$ cat config.mk
export PLATFORM = asap7
export DESIGN_NAME = timing_loop_nco
export DESIGN_NICKNAME = d
export VERILOG_FILES = /design/src/rtl/timing_loop_nco.sv
export SDC_FILE = /design/constraint.sdc
export NUM_CORES = 1
export LEC_CHECK = 0
export ABC_AREA = 1
export BUFFER_PORTS_ARGS = -buffer_cell BUFx4_ASAP7_75t_R
export CAP_MARGIN = 40
export CORE_MARGIN = 1.5
export CORE_UTILIZATION = 44
export CORNER = WC
export CTS_CLUSTER_SIZE = 14
export DETAILED_ROUTE_END_ITERATION = 7
export PLACE_DENSITY = 0.72
export SETUP_SLACK_MARGIN = 20.0
export SLEW_MARGIN = 10
export SYNTH_ARGS = -nofsm -noshare
export SYNTH_HDL_FRONTEND = slang
export SYNTH_SLANG_ARGS = --single-unit
export TNS_END_PERCENT = 100
$ cat constraint.sdc
# times in ps, capacitances in fF
create_clock -name clk -period 2530 [get_ports clk]
set_input_delay 506 -clock clk [delete_from_list [all_inputs] [get_ports clk]]
set_output_delay 506 -clock clk [all_outputs]
set_load 2 [all_outputs]
$ cat src/rtl/timing_loop_nco.sv
// ---------------------------------------------------------------------------
// timing_loop_nco
//
// Closes the MSK symbol-timing recovery loop. The Gardner timing error is
// filtered by a PI loop filter whose registered output steers the increment
// of a phase-accumulator NCO. Each accumulator wrap produces a one-cycle
// symbol strobe plus the fractional residual (mu) for the interpolator.
//
// reset_n is assumed to be released synchronously to clk by the upstream
// reset tree; assertion is asynchronous.
//
// Ports
//   clk          in   1    sample clock, rising edge
//   reset_n      in   1    asynchronous active-low reset
//   e_in         in   WE   signed Gardner timing error
//   e_valid_i    in   1    e_in qualifier (single-cycle pulses)
//   iq_val       in   1    sample valid; NCO advances only when high
//   loop_en_i    in   1    0 = open loop (nominal rate), 1 = closed loop
//   sym_valid_o  out  1    one-cycle symbol strobe
//   mu_o         out  WMU  phase residual captured at the strobing wrap
//   ctrl_o       out  WA   signed registered loop-filter output
// ---------------------------------------------------------------------------
module timing_loop_nco #(
    parameter int OSF        = 20,
    parameter int WE         = 18,
    parameter int WA         = 24,
    parameter int WP         = 32,
    parameter int WMU        = 16,
    parameter int KP_SHIFT   = 4,
    parameter int KI_SHIFT   = 8,
    parameter int CTRL_SHIFT = 8
) (
    input  logic                 clk,
    input  logic                 reset_n,
    input  logic signed [WE-1:0] e_in,
    input  logic                 e_valid_i,
    input  logic                 iq_val,
    input  logic                 loop_en_i,
    output logic                 sym_valid_o,
    output logic [WMU-1:0]       mu_o,
    output logic signed [WA-1:0] ctrl_o
);

    // Nominal increment rounded up, so the open-loop residual creeps
    // forward by a few LSBs per symbol instead of slipping backwards.
    localparam logic signed [WP+1:0] NOM =
        (WP+2)'(((64'd1 << WP) + 64'(OSF) - 64'd1) / 64'(OSF));
    localparam logic signed [WP+1:0] INC_MIN = NOM >>> 1;
    localparam logic signed [WP+1:0] INC_MAX = NOM + (NOM >>> 1);

    // Symmetric saturation limits expressed at the WA+1-bit sum width.
    localparam logic signed [WA:0] SAT_POS = {2'b00, {(WA-1){1'b1}}};
    localparam logic signed [WA:0] SAT_NEG = -SAT_POS;

    function automatic logic signed [WA-1:0] sat(input logic signed [WA:0] v);
        if (v > SAT_POS)      return SAT_POS[WA-1:0];
        else if (v < SAT_NEG) return SAT_NEG[WA-1:0];
        else                  return v[WA-1:0];
    endfunction

    logic signed [WA-1:0] r_integ;
    logic signed [WA-1:0] r_ctrl;
    logic [WP-1:0]        r_acc;
    logic                 r_sym_valid;
    logic [WMU-1:0]       r_mu;

    // ---------------- loop filter ----------------
    logic signed [WA-1:0] w_ex;
    logic signed [WA-1:0] w_ki;
    logic signed [WA-1:0] w_kp;
    logic signed [WA:0]   w_integ_sum;
    logic signed [WA-1:0] w_integ_n;
    logic signed [WA:0]   w_ctrl_sum;
    logic signed [WA-1:0] w_ctrl_n;

    assign w_ex        = {{(WA-WE){e_in[WE-1]}}, e_in};
    assign w_ki        = w_ex >>> KI_SHIFT;
    assign w_kp        = w_ex >>> KP_SHIFT;
    assign w_integ_sum = {r_integ[WA-1], r_integ} + {w_ki[WA-1], w_ki};
    assign w_integ_n   = sat(w_integ_sum);
    // Proportional path adds to the freshly updated integrator value.
    assign w_ctrl_sum  = {w_kp[WA-1], w_kp} + {w_integ_n[WA-1], w_integ_n};
    assign w_ctrl_n    = sat(w_ctrl_sum);

    // ---------------- NCO ----------------
    logic signed [WP+1:0] w_ctrl_ext;
    logic signed [WP+1:0] w_inc_raw;
    logic signed [WP+1:0] w_inc_c;
    logic [WP:0]          w_acc_sum;
    logic                 w_unused_inc_msbs;

    // The NCO always sees the registered control word, i.e. the value
    // before any loop-filter update happening on the same edge.
    assign w_ctrl_ext = {{(WP+2-WA){r_ctrl[WA-1]}}, r_ctrl};
    assign w_inc_raw  = NOM + (w_ctrl_ext <<< CTRL_SHIFT);

    always_comb begin
        // NOTE: assign a default before any conditional update so every path
        // drives the signal and no latch is inferred.
        w_inc_c = w_inc_raw;
        if (w_inc_raw < INC_MIN)      w_inc_c = INC_MIN;
        else if (w_inc_raw > INC_MAX) w_inc_c = INC_MAX;
    end

    // After clamping the increment is positive and below 2^WP, so the two
    // top bits are always zero.
    assign w_unused_inc_msbs = ^w_inc_c[WP+1:WP];
    assign w_acc_sum         = {1'b0, r_acc} + {1'b0, w_inc_c[WP-1:0]};

    // NOTE: sequential state uses non-blocking assignments so every register
    // samples the pre-edge values of the others.
    always_ff @(posedge clk or negedge reset_n) begin
        if (!reset_n) begin
            r_integ     <= '0;
            r_ctrl      <= '0;
            r_acc       <= '0;
            r_sym_valid <= 1'b0;
            r_mu        <= '0;
        end else begin
            // Open loop wins over a coincident error sample.
            if (!loop_en_i) begin
                r_integ <= '0;
                r_ctrl  <= '0;
            end else if (e_valid_i) begin
                r_integ <= w_integ_n;
                r_ctrl  <= w_ctrl_n;
            end

            if (iq_val) begin
                r_acc       <= w_acc_sum[WP-1:0];
                r_sym_valid <= w_acc_sum[WP];
                if (w_acc_sum[WP]) begin
                    r_mu <= w_acc_sum[WP-1 -: WMU];
                end
            end else begin
                r_sym_valid <= 1'b0;
            end
        end
    end

    assign sym_valid_o = r_sym_valid;
    assign mu_o        = r_mu;
    assign ctrl_o      = r_ctrl;

endmodule

After elaboration in Yosys (flattened, before gate mapping):

Cells that the tools add are included.

* register bits: 97
* input bits: 23
* output and inout bits: 41
* logic and storage cells: 28

* add/sub/neg operators: 4
* order comparisons: 6
* equality and inequality tests: 1
* multiplexer cells: 11
* reductions and logical operators: 1

Operators by type and width (count)
* $mux 24: 8
* $mux 32: 2
* $gt 25x24->1 const B: 2
* $lt 25x24->1 const B: 2
* $add 29x32->33 const A: 1
* $add 32x32->33: 1
* $gt 33x30->1 const B: 1
* $lt 33x28->1 const B: 1
* $add 14x24->25: 1
* $add 24x10->25: 1
* $ne 2x2->1 const B: 1
* $reduce_and 2->1: 1
* $mux 1: 1

Longest topological paths before layout:

Gate-level depths: netlist of run 1.

* depth after elaboration: 10
* mapped depth: 35

Least setup slack after synthesis of run 1:

No wires, ideal clock.

* path type: input -> register
* from: in e_in[10]
* to: reg r_ctrl[11] (netlist: ctrl_o[11])
* arrival: 1774.5 ps
* setup slack: 718.1 ps
* stages: 30
* path through: BUFx3 INVx1 NAND2x1 NAND2x1 OAI21x1 AOI21x1 OAI21x1 AOI21x1 OA21x2 OR3x1 NAND2x1 FAx1 NOR2x1 INVx1 BUFx2 AND2x2 AOI21x1 NAND2x1 NAND2x1 OAI21x1 OAI21x1 NAND3x2 NOR2x1 OA21x2 AO221x1 FAx1 NOR2x1 BUFx2 NOR2x1 OAI21x1

* word-level cells in the longest chain between the ends: 10
* elaborated cells between the ends (all ways): 12
* classes of those cells: add/sub: 2; order compare: 4; mux: 6

RTL lines
* start, declared: line 35 `input logic signed [WE-1:0] e_in,`
* $add 24x10->25: line 79 `assign w_integ_sum = {r_integ[WA-1], r_integ} + {w_ki[WA-1], w_ki};`
* $lt 25x24->1: line 57 `else if (v < SAT_NEG) return SAT_NEG[WA-1:0];`
* $mux 24: line 57
* $mux 24: line 56 `if (v > SAT_POS) return SAT_POS[WA-1:0];`
* $add 14x24->25 (*): line 82 `assign w_ctrl_sum = {w_kp[WA-1], w_kp} + {w_integ_n[WA-1], w_integ_n};`
* $lt 25x24->1: line 57
* $mux 24: line 57
* $mux 24 (*): line 56
* $mux 24 (*): line 124 `end else if (e_valid_i) begin`
* $mux 24 (*): line 121 `if (!loop_en_i) begin`
* end signal, assigned: line 126 `r_ctrl <= w_ctrl_n;`
* end, declared: line 62 `logic signed [WA-1:0] r_ctrl;`

Every way passes the cells marked *; elsewhere a longest branch is shown, timed or not. The select of a mux whose other input is x is not followed.
A chain may end at the register's enable or synchronous reset.

Worst setup path in the final report of run 1:

* from: in e_in[17]
* to: reg r_ctrl[11] (netlist: ctrl_o[11])

The elaborated chain is that of the path after synthesis.

==> results of run 1 <==
[synth_stat cells, types with 2 or more instances]
cell type,instances
AND2x2,77
AND3x1,17
AO21x1,84
AO221x1,3
AO22x1,12
AO32x1,4
AOI211x1,3
AOI21x1,100
AOI22x1,5
BUFx2,25
BUFx6f,8
DFFASRHQNx1,97
FAx1,6
INVx1,242
INVx2,8
INVx3,2
MAJx2,4
NAND2x1,192
NAND2x2,9
NAND3x1,22
NAND3x2,4
NOR2x1,163
NOR2x2,7
NOR3x1,7
OA211x2,4
OA21x2,39
OAI21x1,120
OAI22x1,9
OR2x2,9
OR3x1,9
XNOR2x1,2
XNOR2x2,24
XOR2x2,102
[worst paths after layout]
check | slack [ps] | to | startpoint
worst max register to register | 899 | ctrl_o[11] | r_integ[6]
worst min register to register | 81 | mu_o[4] | mu_o[4]
max in group asynchronous | 1885 | r_integ[18] | reset_n
worst max-delay path | 512 | ctrl_o[11] | e_in[17]
worst min-delay path | 81 | mu_o[4] | mu_o[4]
min in group asynchronous | 427 | mu_o[6] | reset_n
[routing by layer]
layer  routed length (um)  GRT usage  vias to the layer above  part of all wire
M6                      0          0                        0                 0
M3                   1750      0.177                      365              0.55
M4                    191     0.0155                       52             0.061
M7                      0          0                        -                 0
M2                   1160      0.164                     6328              0.37
M1                      -          -                     4669                 -
M5                     49     0.0124                        0             0.016
[placed cells by master (no fill, tap or decap), types with 12 or more instances in the layout]
cell type    count
AND2x2          77
AND3x1          17
AO21x1          84
AO22x1          12
AOI21x1        100
BUFx4           68
DFFASRHQNx1     97
INVx1          242
NAND2x1        192
NAND3x1         22
NOR2x1         163
OA21x2          39
OAI21x1        120
TIEHIx1         97
XNOR2x2         24
XOR2x2         102
[worst register-to-register path: cells and delay by family (launching register included)]
kind                     cells  stage delay (ps)
AND/OR/NAND/NOR             14              565
adder cells (fa/ha/maj)      2              257
flip-flops                   1              112
buffers and inverters        8              352
AO/OA/AOI/OAI                7              254
XOR/XNOR                     1               57
[per-stage QoR]
step                      worst slack (ps)  std cells  hold slack [ps]  cell area [um^2]  utilization
after global placement                 410       1700             82.4               178        0.479
after CTS                              513       1716             82.2               180        0.485
after detailed placement               399       1700             83.0               178        0.479
after global routing                   444       1716             84.4               180        0.485
final                                  512       1716             80.7               180        0.485
after floorplan                        718       1527             79.2               171            -
[flip-flops by register name, indices dropped and copies added (netlist names)]
register     count
ctrl_o          24
mu_o            16
r_acc           32
r_integ         24
sym_valid_o      1
[cell families (layout without fill, tap and decap cells)]
logic type               count (synthesis)  count (layout)  synth area share
AO/OA/AOI/OAI                          385             385             0.257
XOR/XNOR                               129             129             0.125
adder cells (fa/ha/maj)                 10              10            0.0105
buffers and inverters                  289             336            0.0886
flip-flops                              97              97             0.221
other                                    1              97          0.000263
AND/OR/NAND/NOR                        520             520             0.298
[final cells by class]
class | instances | area [um^2] | share of cell area
Clock buffer | 9 | 0.919 | 0.00510
Clock inverter | 7 | 1.22 | 0.00680
Inverter | 253 | 11.3 | 0.0627
Sequential cell | 97 | 36.8 | 0.204
Tap cell | 142 | 4.14 | 0.0230
Timing Repair Buffer | 67 | 6.66 | 0.0370
Tie cell | 97 | 4.24 | 0.0236
Multi-Input combinational cell | 1044 | 115 | 0.638
==> flow_summary.yaml, run 1 <==
run_status:
  outcome: "finished, final reports clean"
route:
  wl_per_cell_um: 1.84
  viasPerCell: 6.65
  vias: 11400
  drtPass1Iterations: 3
  drc: 0
  wl_mm: 3.15
  drt-initial-drc-count: 163
  drtAntennaViolNets: 0
logic_synthesis:
  yosysUniqueCellTypes: 45
  netlist.area_leader.share: 0.221
  ys_warn_count: 1
  synth_area_leaders: "DFFASRHQNx1 22%, NAND2x1 10%, XOR2x2 9.8%, NOR2x1 8.6%, OAI21x1 8.4%"
  yosysTopAreaCell: "DFFASRHQNx1"
  async_reset_ff_frac: 1.00
  synth_cells: 1431
  ys_seq_area_frac: 0.221
  postSynthAreaPerCell_um2: 0.116
  ys.flop_type: "DFFASRHQNx1"
  ys_ff_latch: 97
  synthesis.area_um2: 166
setup_path:
  start_kind: "primary input"
  cp_max_fo: 28
  critical_path_class: "in -> reg"
  arrival_ps: 2087
  crit_path_frequent_cell: "NAND2x1"
  critical-path-max-stage-delay_ps: 171
  cp.depth: 28
  crit_buf_inv: 7
  path_delay_family: "simple AND/OR/NAND/NOR gates"
  worst_setup_path_end_kind: "register"
  r2r_cells: 32
  cp.required_ps: 2600
  cpMaxStageDelayCell: "FAx1"
grt:
  grt_use_total: 0.0770
  grt_max_degree: 51
  grt_pass1_wl_mm: 5.15
  grt_pass1_vias: 10800
  overflow: 0
place:
  io_buffers: 59
  place.gp.congestion: 0.565
  hpwl_mm: 2.67
worst_hold_path:
  hold_depth: 1
  hp-class: "reg -> reg"
floorplan:
  core_um2: 372
  die-area_um2: 504
  die_w_um: 22.4
  initial_core_util: 0.448
  die_y_um: 22.4
  pin_count: 64
  num_rows: 71
clock_network:
  cts_resized: 0
  clock_latency_ps: 106
  cts_max_level: 3
  cts-root-buf: "BUFx4"
  postCtsSetupRepairBufs: 0
  ctsHoldBuffers: 0
  cts_tree: "built"
  cts.clk_slew.worst_paths_ps: 52
  clock-sinks: 97
  cts_buffer_depth: 2
  cts_made_buffers: 9
sta:
  clock.fmax_mhz: 496
  post-route-period-util: 0.797
  finClkSkew_ps: 9.31
  drv_slew: 0
  setup_viol: 0
  relSlewSlack: 0.261
  period_needed_ps: 2018
  tightest_slew_ps: 236
  finalHoldViolCount: 0
  rsz0062_at_grt: "no"
  setup_tns_ps: 0
cells_and_area:
  drive_gt1_frac: 0.240
  fillers: 2030
  syn_to_final_growth_pct: 8.23
  diodes: 0
  nets: 1598
run:
  cap_violations: 0
Power of run 1 is not shown: default switching activity piles up to over one toggle a cycle in this logic, so the estimate is an artifact.
==> run 2, diff against run 1 <==
==> constraint.sdc (replaced) <==
# times in ps, capacitances in fF
create_clock -name clk -period 1890 [get_ports clk]
set_input_delay 378 -clock clk [delete_from_list [all_inputs] [get_ports clk]]
set_output_delay 378 -clock clk [all_outputs]
set_load 2 [all_outputs]
==> run 2 against run 1 <==
  * Hold slack worse by 0.19 ps
  * Clock-buffer cell count is 2 higher
  * Non-clock buffer count up 5
  * Register-to-register slack got worse by 560 ps
  * Flip-flop and latch count is the same
  * Critical path depth is 6 higher
  * Core utilization up 0.24 points
==> flow_summary.yaml, run 2 (synthesized netlist as in run 1, its figures left out) <==
route:
  wl_m4_um: 194
  m3_length_mm: 1.73
  drt-initial-drc-count: 147
  drc: 0
  wl_mm: 3.11
  drtAntennaViolNets: 0
  viasPerCell: 6.62
  dr.max_layer_used: "M5"
  wl_per_cell_um: 1.81
  drtPass1Iterations: 4
  vias: 11400
  routedLengthm2_mm: 1.15
clock_network:
  cts_resized: 0
  cts_buffer_depth: 2
  cts-root-buf: "BUFx4"
  cts_max_level: 3
  cts.clk_slew.worst_paths_ps: 48
  ctsHoldBuffers: 0
  clock-sinks: 97
  clock_latency_ps: 106
  postCtsSetupRepairBufs: 0
  cts_tree: "built"
  cts_made_buffers: 9
floorplan:
  num_rows: 71
  initial_core_util: 0.448
  die-area_um2: 504
  die_w_um: 22.4
  pin_count: 64
  die_y_um: 22.4
  core_um2: 372
setup_path:
  critical-path-max-stage-delay_ps: 144
  ff2ff_setup_slack_ps: 339
  critical_path_class: "in -> reg"
  worst_setup_path_end_kind: "register"
  cp_max_fo: 14
  r2r_cells: 33
  reg2reg_to: "ctrl_o[1]"
  cp.required_ps: 1962
  arrival_ps: 1814
  crit_path_frequent_cell: "NAND2x1"
  r2r-start: "r_integ[6]"
  start_kind: "primary input"
  cpMaxStageDelayCell: "FAx1"
run:
  cap_violations: 0
sta:
  period_needed_ps: 1742
  post-route-period-util: 0.921
  clock.fmax_mhz: 574
  setup_viol: 0
  relSlewSlack: 0.280
  rsz0062_at_grt: "no"
  finClkSkew_ps: 9.23
  tightest_slew_ps: 230
  finalHoldViolCount: 0
  drv_slew: 0
  setup_tns_ps: 0
  fin_ws_ps: 148
place:
  place_ws_ps: 41.6
  place.gp.congestion: 0.579
  io_buffers: 59
  hpwl_mm: 2.65
worst_hold_path:
  min_from: "mu_o[4]"
  whs_endpoint: "mu_o[4]"
  hold_depth: 1
  hp-class: "reg -> reg"
cells_and_area:
  final_cell_mix: "242 x INVx1, 192 x NAND2x1, 163 x NOR2x1, 120 x OAI21x1, 102 x XOR2x2"
  layout_commonest_cell: "INVx1"
  syn_to_final_growth_pct: 8.76
  diodes: 0
  largest_register_ffs: 32
  fin_util: 0.487
  drive_gt1_frac: 0.242
  top_register: "r_acc"
  nets: 1603
grt:
  grt_use_total: 0.0751
  grt_pass1_vias: 10700
  grt_pass1_wl_mm: 4.99
  overflow: 0
  grt_max_degree: 51
run_status:
  outcome: "finished, final reports clean"
[run 2: through the flow]
step           hold WS (ps)  cell area [um^2]  std cells
6_report               80.5               181       1721
5_1_grt                84.7               181       1721
4_1_cts                82.0               181       1721
3_5_place_dp           82.9               178       1705
3_3_place_gp           82.2               178       1705
2_1_floorplan          79.2               171       1527
[run 2: layout make-up]
| cell class | count | area (um^2) |
|---|---|---|
| Clock buffer | 11 | 1.33 |
| Clock inverter | 5 | 1.25 |
| Fill cell | 1950 | 191 |
| Inverter | 253 | 11.3 |
| Multi-Input combinational cell | 1044 | 115 |
| Sequential cell | 97 | 36.8 |
| Tap cell | 142 | 4.14 |
| Tie cell | 97 | 4.24 |
| Timing Repair Buffer | 72 | 7.12 |
[run 2: how the worst max path moves through the flow]
stage,from,end,slack [ps],cells past startpoint
after floorplan,e_in[10],ctrl_o[11],206,30
after global placement,e_in[14],ctrl_o[1],48,34
after detailed placement,e_in[14],ctrl_o[1],42,34
after CTS,e_in[14],ctrl_o[1],156,34
after global routing,e_in[14],ctrl_o[7],87,34
final,e_in[14],ctrl_o[1],148,34
[run 2: worst max-delay path: cells and delay by family]
kind	cells	cell delay, ps
and+or+nand+nor	11	403
adders and majority gates	2	235
AOI/OAI and AO/OA	10	397
xor gates and xnor gates	1	59
buffers and inverters	10	327
[run 2: per-layer routing]
| layer | track usage | up-vias |
|---|---|---|
| M7 | 0 | - |
| M6 | 0 | 0 |
| M5 | 0.0117 | 0 |
| M4 | 0.0140 | 54 |
| M3 | 0.175 | 398 |
| M2 | 0.158 | 6264 |
| M1 | - | 4676 |
Power of run 2 is left out for the same reason.
==> run 3, diff against run 2 <==
--- a/config.mk
+++ b/config.mk
@@ -8,6 +8,7 @@
 export ABC_AREA = 1
 export BUFFER_PORTS_ARGS = -buffer_cell BUFx4_ASAP7_75t_R
 export CAP_MARGIN = 40
+export CORE_ASPECT_RATIO = 0.75
 export CORE_MARGIN = 1.5
 export CORE_UTILIZATION = 44
 export CORNER = WC
==> run 3 against run 2 <==
  * Cell area is essentially flat
  * Cell count decreased by 1.1%
  * Critical endpoint is now ctrl_o[2]
  * Sequential share of layout area barely moved
  * Critical path type unchanged
  * Highest routed layer unchanged
==> flow_summary.yaml, run 3 (synthesized netlist as in run 1, its figures left out) <==
run_status:
  outcome: "finished, final reports clean"
cells_and_area:
  final_cell_mix: "242 x INVx1, 192 x NAND2x1, 163 x NOR2x1, 120 x OAI21x1, 102 x XOR2x2"
  layout_commonest_cell: "INVx1"
  diodes: 0
  syn_to_final_growth_pct: 8.73
  nets: 1604
  fillers: 1956
  largest_register_ffs: 32
  top_register: "r_acc"
  drive_gt1_frac: 0.242
clock_network:
  cts_buffer_depth: 2
  cts_tree: "built"
  cts_max_level: 3
  cts_resized: 0
  cts_made_buffers: 9
  clock-sinks: 97
  clock_latency_ps: 87
  cts.clk_slew.worst_paths_ps: 31
  cts-root-buf: "BUFx8"
setup_path:
  start_kind: "primary input"
  worst_setup_path_end_kind: "register"
  crit_buf_inv: 8
  critical-path-max-stage-delay_ps: 181
  ff2ff_setup_slack_ps: 306
  r2r_cells: 31
  cp.depth: 32
  crit_path_frequent_cell: "NAND2x1"
  r2r-start: "r_integ[6]"
  cp.required_ps: 1938
  reg2reg_to: "ctrl_o[2]"
  cpMaxStageDelayCell: "FAx1"
  critical_path_class: "in -> reg"
  path_delay_family: "simple AND/OR/NAND/NOR gates"
  cp_max_fo: 9
  arrival_ps: 1841
sta:
  clock.fmax_mhz: 558
  setup_viol: 0
  finalHoldViolCount: 0
  period_needed_ps: 1793
  relSlewSlack: 0.221
  tightest_slew_ps: 249
  post-route-period-util: 0.949
  finClkSkew_ps: 7.28
  fin_ws_ps: 96.8
  rsz0062_at_grt: "no"
  setup_tns_ps: 0
  drv_slew: 0
floorplan:
  die_y_um: 19.8
  num_rows: 61
  pin_count: 64
  die-area_um2: 505
  initial_core_util: 0.451
  die_w_um: 25.5
  core_um2: 369
grt:
  grt_max_degree: 50
  overflow: 0
  grt_pass1_vias: 10600
  grt_use_total: 0.0815
  grt_pass1_wl_mm: 5.35
worst_hold_path:
  hold_depth: 1
  hp-class: "reg -> reg"
  min_from: "mu_o[0]"
  whs_endpoint: "mu_o[0]"
place:
  place_ws_ps: 1.60
  place.gp.congestion: 0.584
  io_buffers: 59
  hpwl_mm: 2.76
route:
  routedLengthm2_mm: 1.52
  viasPerCell: 7.06
  drtAntennaViolNets: 0
  drtPass1Iterations: 4
  vias: 12000
  drc: 0
  m3_length_mm: 1.48
  drt-initial-drc-count: 179
  wl_m4_um: 303
  wl_per_cell_um: 1.97
  wl_mm: 3.35
run:
  cap_violations: 0
## run 3: changes by cell type in the layout (fill, tap and decap cells not counted), sizes merged
cell  previous run  this run
BUF             83        82
INV            255       257
## run 3: layout make-up
type                       instances  area [um^2]  share of cell area
multi-input combinational       1044          115               0.635
inverter                         253         11.3              0.0624
sequential                        97         36.8               0.203
timing repair buffer              73         7.20              0.0398
clock inverter                     7         1.44             0.00798
tap                              122         3.56              0.0197
clock buffer                       9         1.57             0.00870
tie                               97         4.24              0.0235
## run 3: worst max-delay path by stage
stage / start / end / slack, ps
2_1_floorplan: e_in[10] / ctrl_o[11] / 206
3_3_place_gp: e_in[14] / ctrl_o[2] / 18
3_5_place_dp: e_in[14] / ctrl_o[2] / 2
4_1_cts: e_in[14] / ctrl_o[2] / 93
5_1_grt: e_in[14] / ctrl_o[1] / 50
6_report: e_in[14] / ctrl_o[2] / 97
## run 3: metal layers
layer	GRT usage	part of all wire
M7	0	0
M6	0	0
M5	0.0127	0.018
M4	0.0170	0.090
M3	0.149	0.44
M2	0.220	0.45
## run 3: timing repair
item	4_1_cts	5_1_grt
setup buffers	0	2
endpoints found under the setup margin	0	4
hold buffers	0	0
## run 3: per-stage QoR
stage	hold WS [ps]	utilization	instance area, um^2	std cells
final	81.4	0.490	181	1702
after global placement	81.9	0.482	178	1684
after detailed placement	83.3	0.482	178	1684
after global routing	85.8	0.490	181	1702
after floorplan	79.2	-	171	1527
after CTS	83.2	0.490	181	1700
Power of run 3 is left out for the same reason.
